`src/rtl/logic_reduce_pkg.sv`:
```
// Shared encodings for the logic reduce unit: operation codes, FSM states
// and mode selects.
package logic_reduce_pkg;

  typedef enum logic [1:0] {
    OP_AND  = 2'b00,
    OP_OR   = 2'b01,
    OP_XOR  = 2'b10,
    OP_NAND = 2'b11
  } op_e;

  typedef enum logic [1:0] {
    IDLE  = 2'b00,
    ACCUM = 2'b01,
    DONE  = 2'b10
  } state_e;

  localparam logic MODE_PAIR  = 1'b0;
  localparam logic MODE_ACCUM = 1'b1;

endpackage

```
`src/rtl/logic_reduce_unit_alu.sv`:
```
// Combinational core: per-sample bitwise op and the fold of that result into
// the running accumulator.
module logic_op_alu
  import logic_reduce_pkg::*;
#(
  parameter int WIDTH = 4
) (
  input  op_e              op,
  input  op_e              op_q,
  input  logic [WIDTH-1:0] a,
  input  logic [WIDTH-1:0] b,
  input  logic [WIDTH-1:0] acc,
  output logic [WIDTH-1:0] r,
  output logic [WIDTH-1:0] fold
);

  // NOTE: every always_comb output gets a default first so no path can infer a latch.
  always_comb begin
    r = '0;
    case (op)
      OP_AND:  r = a & b;
      OP_OR:   r = a | b;
      OP_XOR:  r = a ^ b;
      OP_NAND: r = ~(a & b);
      default: r = '0;
    endcase
  end

  // A NAND burst is the AND-reduction of the per-sample NAND results.
  always_comb begin
    fold = '0;
    case (op_q)
      OP_AND:  fold = acc & r;
      OP_OR:   fold = acc | r;
      OP_XOR:  fold = acc ^ r;
      OP_NAND: fold = acc & r;
      default: fold = '0;
    endcase
  end

endmodule

```
`src/rtl/logic_reduce_unit.sv`:
```
// Bitwise logic unit with a pairwise path (one result per sample) and an
// accumulate path that reduces a burst of up to DEPTH samples into one result.
module logic_reduce_unit
  import logic_reduce_pkg::*;
#(
  parameter int WIDTH = 4,
  parameter int DEPTH = 8,
  parameter int CNT_W = $clog2(DEPTH + 1)
) (
  input  logic             clk,
  input  logic             rst,
  input  logic             ena,
  input  logic             in_valid,
  output logic             in_ready,
  input  logic [WIDTH-1:0] in_a,
  input  logic [WIDTH-1:0] in_b,
  input  logic [1:0]       op,
  input  logic             mode,
  input  logic [CNT_W-1:0] burst_len,
  output logic             out_valid,
  input  logic             out_ready,
  output logic [WIDTH-1:0] out_data,
  output logic [CNT_W-1:0] out_count,
  output logic             busy
);

  localparam logic [CNT_W-1:0] CNT_ONE = CNT_W'(1);
  localparam logic [CNT_W-1:0] CNT_MAX = CNT_W'(DEPTH);

  state_e           state, state_d;
  op_e              op_q, op_sel;
  logic [CNT_W-1:0] len_q, len_in, cnt, cnt_inc;
  logic [WIDTH-1:0] acc, r, fold;
  logic             load_pair, start_acc, fold_en, drain;

  // Clamping here is what keeps cnt from ever exceeding DEPTH.
  assign len_in  = (burst_len == '0)     ? CNT_ONE :
                   (burst_len > CNT_MAX) ? CNT_MAX : burst_len;
  assign cnt_inc = cnt + 1'b1;
  assign op_sel  = (state == ACCUM) ? op_q : op_e'(op);
  assign busy    = (state != IDLE);

  logic_op_alu #(.WIDTH(WIDTH)) u_alu (
    .op   (op_sel),
    .op_q (op_q),
    .a    (in_a),
    .b    (in_b),
    .acc  (acc),
    .r    (r),
    .fold (fold)
  );

  // NOTE: asynchronous active-high reset; sequential state uses non-blocking assignments only.
  always_ff @(posedge clk or posedge rst) begin
    if (rst) state <= IDLE;
    else     state <= state_d;
  end

  always_comb begin
    state_d   = state;
    in_ready  = 1'b0;
    load_pair = 1'b0;
    start_acc = 1'b0;
    fold_en   = 1'b0;
    drain     = out_valid & out_ready;
    case (state)
      IDLE: begin
        // A held pairwise result must leave before a new sample is taken.
        in_ready = ena & (!out_valid | out_ready);
        if (in_valid && in_ready) begin
          if (mode == MODE_PAIR) begin
            load_pair = 1'b1;
          end else begin
            start_acc = 1'b1;
            state_d   = (len_in == CNT_ONE) ? DONE : ACCUM;
          end
        end
      end
      ACCUM: begin
        in_ready = ena;
        if (in_valid && in_ready) begin
          fold_en = 1'b1;
          if (cnt_inc == len_q) state_d = DONE;
        end
      end
      DONE: begin
        if (out_ready) state_d = IDLE;
      end
      default: state_d = IDLE;
    endcase
  end

  always_ff @(posedge clk or posedge rst) begin
    if (rst) begin
      op_q      <= OP_AND;
      len_q     <= '0;
      acc       <= '0;
      cnt       <= '0;
      out_valid <= 1'b0;
      out_data  <= '0;
      out_count <= '0;
    end else if (load_pair) begin
      out_data  <= r;
      out_count <= CNT_ONE;
      out_valid <= 1'b1;
    end else if (start_acc) begin
      op_q  <= op_e'(op);
      len_q <= len_in;
      acc   <= r;
      cnt   <= CNT_ONE;
      if (len_in == CNT_ONE) begin
        out_data  <= r;
        out_count <= CNT_ONE;
        out_valid <= 1'b1;
      end else begin
        out_valid <= 1'b0;
      end
    end else if (fold_en) begin
      acc <= fold;
      cnt <= cnt_inc;
      if (cnt_inc == len_q) begin
        out_data  <= fold;
        out_count <= len_q;
        out_valid <= 1'b1;
      end
    end else if (drain) begin
      out_valid <= 1'b0;
    end
  end

endmodule

```
`config.mk`:
```
export PLATFORM = asap7
export DESIGN_NAME = logic_reduce_unit
export DESIGN_NICKNAME = d
export VERILOG_FILES = /design/src/rtl/logic_reduce_pkg.sv /design/src/rtl/logic_reduce_unit_alu.sv /design/src/rtl/logic_reduce_unit.sv
export SDC_FILE = /design/constraint.sdc
export NUM_CORES = 1
export LEC_CHECK = 0
export ABC_AREA = 1
export BUFFER_PORTS_ARGS = -buffer_cell BUFx4_ASAP7_75t_R
export CORE_MARGIN = 3
export CORE_UTILIZATION = 50
export CORNER = BC
export CTS_BUF_LIST = BUFx16f_ASAP7_75t_R
export DETAILED_ROUTE_END_ITERATION = 16
export PLACE_DENSITY = 0.74
export SYNTH_ARGS = -nofsm -noshare
export SYNTH_HDL_FRONTEND = slang
export SYNTH_HIERARCHICAL = 1
export SYNTH_MINIMUM_KEEP_SIZE = 0
export SYNTH_SLANG_ARGS = --single-unit
```
`constraint.sdc`:
```
# times in ps, capacitances in fF
create_clock -name clk -period 314 [get_ports clk]
set_clock_uncertainty 5 [all_clocks]
set_input_delay 47.1 -clock clk [delete_from_list [all_inputs] [get_ports clk]]
set_output_delay 47.1 -clock clk [all_outputs]
set_load 0.5 [all_outputs]
```
==> run metrics, run 1 <==
routed len/inst roughly 1.7 µm; total number of vias 2278; core area ~63 µm²; post-route ant nets 0; Total GRT Usage 3.99%; M3 routed wirelength around 280 µm; die height roughly 14 µm; Die Wd 14.2 µm; R2R cell count 14; clock-pin slew on the worst setup and hold paths slightly above 10 ps; DRT M2 WL roughly 260 µm; CTS max path bufs 2; Core Util, Final 61.3%; yosys warns 33; postcts setup bufs 0; DR DRC count 0; Hold Fails Final Rpt 0; Max Cap Viol 0; area grow syn2layout 16.5%; vias in the first global route 2176; top cell type by total area after synthesis DFFASRHQNx1; slowest stage cell on the critical path DFFASRHQNx1; Fmax achieved about 3.7 GHz; CP Launch Type register; Num CTS Buffers 3; Die ar. between 200 and 250 µm²; Fill cells ~370; CTS tree built; top cells by area, synth DFFASRHQNx1 28%, NAND2x1 8.7%, NAND3x1 8.7%; Crit path arrival time about 280 ps; Crit path top cell by count OAI21x1; I/O pins 31; post-synthesis xor/xnor area fraction ~1.4%; Post-Route WL 632 µm; DR WL M4 50 µm; post-synthesis cell area ~33 µm²; nets 332; Antenna diodes 0; Peak supply drop 5.66 mV; gpl congestion 0.532; Setup crit end kind register; Final setup viols 0; power density over the cells about 25000 nW/µm²; post-synthesis compound-gate area fraction between 20% and 30%; 1st-pass router iterations 4; DP HPWL 527 µm; Leak between 20 and 25 nW; I/O Buffers 30; Synth top cells by count 41 x INVx1, 33 x NAND2x1, 25 x DFFASRHQNx1; synthesized flop and latch total 25; Fin Setup TNS 0 ps; period utilisation layout between 80% and 90%; CP max FO 5; clock sink count 25; Simple-Gate Fraction of Synth Area approximately 36%; most frequent cell after synthesis INVx1; status completed; slew margin rel. a little over 50%; clk root buf BUFx16f; Tmin final 267 ps; Worst EP required between 300 and 400 ps; H-tree Lvls 1; largest net degree at the start of global routing 26; crit path kind reg -> reg; post-synth top area share 28.4%; CTS hold repair buffers 0; fraction of layout cells with a size suffix above 1 between 20% and 30%; post_cts resized 0; post-DR vias/cell a little over 6; Iter 0 DRT Violations 50; Mapped Cells 262; Yosys cell types 31; WHS Path Cells 2; Slew Viols, Final 0; grt ovf 0; fraction of registers with async set/reset between 90% and 100%; Initial Util between 50% and 60%; first-pass GRT wire length around 1100 µm; unrepaired setup endpoints after global routing no; row count 29; later-pin clock latency in the skew report 30 ps; hold crit path type in -> reg; Largest stage delay, worst path approximately 53 ps; register area share after synthesis 28.4%; synthesized-area fraction occupied by adder cells 0%; Avg Cell Area, Syn approximately 0.13 µm²; worst slew pin tran 156 ps; crit-path cells INVx2, NOR2x1, INVx3, AO21x1, BUFx3, OAI21x1, NAND2x1, INVx1, OAI21x1, OAI21x1, NOR2x2, AO21x1, NAND3x1, NAND2x1; largest family of logic cells by synthesized area simple AND/OR/NAND/NOR gates; Top FF cell, synth DFFASRHQNx1
==> cells in the final DEF, fill, tap and decap left out, drive strengths merged <==
master,instances
NOR3,2
NAND3,18
TIEHI,25
AND3,10
XOR2,2
AOI21,15
INV,47
AO32,5
AND4,1
OAI21,23
DFFASRHQN,25
NAND2,42
OA21,3
XNOR2,1
BUF,37
NOR2,23
OR3,1
AND2,10
AO21,18
AO22,3
==> per-stage QoR <==
stage / hold slack [ps] / worst slack [ps] / total power, mW / instances / instance area, µm²
floorplan: 36.8 / 63.8 / 0.783 / 286 / 34.4
global placement: 38.7 / 55.4 / 0.844 / 365 / 37.8
detailed placement: 39.0 / 50.2 / 0.851 / 365 / 37.8
CTS: 30.0 / 48.4 / 0.989 / 369 / 38.9
global route: 29.1 / 37.3 / 1.03 / 369 / 38.9
finish: 30.3 / 47.0 / 0.983 / 369 / 38.9
==> flip-flops by register name, summed over array words and instances, names as in the netlist <==
| register | cells |
|---|---|
| op_q | 2 |
| out_count | 4 |
| cnt | 4 |
| state | 2 |
| out_data | 4 |
| len_q | 4 |
| acc | 4 |
| out_valid | 1 |
==> report_power, final <==
group	internal, mW	leakage [nW]	total (mW)	switching (mW)
sequential	0.182	2.75	0.233	0.0509
combinational	0.255	17.1	0.614	0.359
clock	0.0893	1.04	0.136	0.0469
total	0.526	20.9	0.983	0.457
==> worst paths after layout <==
kind / start / slack (ps) / to
max: state[1] / 47 / out_data[3]
max reg2reg: state[1] / 47 / out_data[3]
min in group asynchronous: rst / 58 / out_count[3]
min reg2reg: len_q[3] / 39 / len_q[3]
max in group asynchronous: rst / 224 / op_q[1]
min: burst_len[2] / 30 / len_q[2]
==> per-layer routing <==
layer / vias to the layer above / track usage (%) / part of all wire, %
M7: - / 0 / 0
M6: 0 / 0 / 0
M5: 0 / 1.66 / 5.5
M4: 19 / 1.42 / 7.9
M3: 86 / 7.15 / 45
M2: 1262 / 9.24 / 42
M1: 911 / - / -
==> cell type report <==
class | count | area (µm²) | share of cell area [%]
inverter | 46 | 2.20 | 5.66
multi-input combinational | 177 | 19.9 | 51.3
tap | 58 | 1.69 | 4.35
clock inverter | 1 | 0.0875 | 0.225
tie | 25 | 1.09 | 2.81
clock buffer | 3 | 0.962 | 2.48
timing repair buffer | 34 | 3.41 | 8.78
sequential | 25 | 9.48 | 24.4
==> cells by family after synthesis <==
family,after synthesis
flops,25
xor+xnor,3
buf+inv,59
other cells,1
compound gates,67
simple gates,107
==> critical path, delay by kind of cell, from the launching register on <==
| family | cells | cell delay (ps) |
|---|---|---|
| flip-flops | 1 | 53 |
| AND/OR/NAND/NOR | 5 | 57 |
| AO/OA/AOI/OAI | 5 | 75 |
| buffers and inverters | 4 | 60 |
Note: power is estimated with default switching activity, not from simulation.
==> inputs of run 2 (changes only) <==
--- a/config.mk
+++ b/config.mk
@@ -8,3 +8,3 @@
 export ABC_AREA = 1
-export BUFFER_PORTS_ARGS = -buffer_cell BUFx4_ASAP7_75t_R
+export BUFFER_PORTS_ARGS = -buffer_cell BUFx2_ASAP7_75t_R
 export CORE_MARGIN = 3
==> constraint.sdc (replaced) <==
# times in ps, capacitances in fF
create_clock -name clk -period 314 [get_ports clk]
set_clock_uncertainty 5 [all_clocks]
set_input_delay 62.8 -clock clk [delete_from_list [all_inputs] [get_ports clk]]
set_output_delay 62.8 -clock clk [all_outputs]
set_load 0.5 [all_outputs]
==> run metrics, run 2 (synthesis results as in run 1) <==
Fmax achieved 3.57 GHz; placed instance count 364; multi-input logic area approximately 20 µm²; routed len/inst between 1.5 and 2 µm; post_cts resized 0; H-tree Lvls 1; nets roughly 330; CTS hold repair buffers 0; commonest non-fill, non-tap cell in the layout INVx1; I/O Buffers 30; power density over the cells 25300 nW/µm²; unrepaired setup endpoints after global routing no; gpl congestion 0.543; Max Cap Viol 0; CP Launch Type register; row count 29; FF+latch area between 9 and 10 µm²; Die Wd approximately 14 µm; Total GRT Usage approximately 3.8%; DP HPWL 511 µm; Peak supply drop between 6 and 7 mV; vias in the first global route 2044; Fin Setup TNS 0 ps; status completed; R2R cell count 13; Antenna diodes 0; clock-pin slew on the worst setup and hold paths ~9.7 ps; post-DR vias/cell roughly 6; Hold Fails Final Rpt 0; first-pass GRT wire length a little over 1000 µm; Final setup viols 0; Tot Pwr about 960 µW; R2R Path Start state[0]; WHS Path Cells 1; CTS tree built; fraction of layout cells with a size suffix above 1 ~25%; later-pin clock latency in the skew report ~30 ps; Fill cells around 360; 1st-pass router iterations 2; postcts setup bufs 0; slew margin rel. 52.2%; Tmin final ~280 ps; largest net degree at the start of global routing 26; Num CTS Buffers 3; fin cells 368; post-route ant nets 0; Worst EP required between 300 and 400 ps; Setup crit end kind register; setup ws final roughly 34 ps; Leak 19.9 nW; Worst R2R End out_data[3]; Iter 0 DRT Violations 23; CP max FO 8; R2R setup slack between 30 and 40 ps; area grow syn2layout 13.6%; hold crit path type reg -> reg; period utilisation layout between 80% and 90%; Die ar. ~200 µm²; core area between 60 and 70 µm²; total number of vias around 2200; critical path endpoint out_data[3]; I/O pins 31; crit path kind reg -> reg; Initial Util between 50% and 60%; Post-Route WL around 610 µm; CTS max path bufs 2; Crit path arrival time roughly 290 ps; worst slew pin tran ~150 ps; pre-CTS setup slack between 30 and 40 ps; grt ovf 0; clock sink count 25; DR DRC count 0; most frequent cells in the layout 41 x INVx1, 33 x NAND2x1, 30 x BUFx2; clk root buf BUFx16f; Worst Setup SP state[0]; die height 14.2 µm; Slew Viols, Final 0
==> run 2: cell type report <==
type | count | share of cell area (%)
clock buffer | 3 | 2.54
sequential | 25 | 25.0
clock inverter | 1 | 0.231
inverter | 46 | 5.81
multi-input combinational | 177 | 52.6
timing repair buffer | 33 | 6.46
tie | 25 | 2.88
tap | 58 | 4.46
==> run 2: per-layer routing <==
metal	routed length (µm)	global-route usage, %	up-vias
M4	51	1.10	21
M3	272	6.99	90
M7	0	0	-
M1	-	-	909
M6	0	0	0
M2	250	8.91	1192
M5	32	1.62	4
==> run 2: worst min-delay path by stage <==
stage | end | startpoint | slack, ps
6_report | len_q[3] | len_q[3] | 38
5_1_grt | len_q[2] | burst_len[2] | 40
4_1_cts | len_q[3] | len_q[3] | 39
3_5_place_dp | len_q[3] | len_q[3] | 39
3_3_place_gp | len_q[3] | len_q[3] | 39
2_1_floorplan | len_q[3] | len_q[3] | 37
==> run 2: stage by stage <==
stage,instance area [µm²],hold slack (ps),util (%)
6_report,37.9,38.5,59.8
4_1_cts,37.9,39.1,59.8
3_3_place_gp,36.9,38.6,58.1
2_1_floorplan,34.4,36.8,-
3_5_place_dp,36.9,38.9,58.1
5_1_grt,37.9,40.5,59.8
==> run 2: worst max-delay path, cell delays in order, from the launching register on <==
cell,delay (ps)
DFFASRHQNx1,55
NOR2x1,19
INVx3,14
AO21x1,33
BUFx3,30
OAI21x1,12
NAND2x1,17
INVx1,10
OAI21x1,11
OAI21x1,12
NOR2x2,9
AO21x1,15
NAND3x1,9
NAND2x1,11
==> run 2: power breakdown <==
group / total, mW / internal [mW] / switching, mW
logic: 0.592 / 0.236 / 0.356
clock network: 0.137 / 0.0893 / 0.0475
registers: 0.232 / 0.182 / 0.0504
total: 0.961 / 0.507 / 0.454
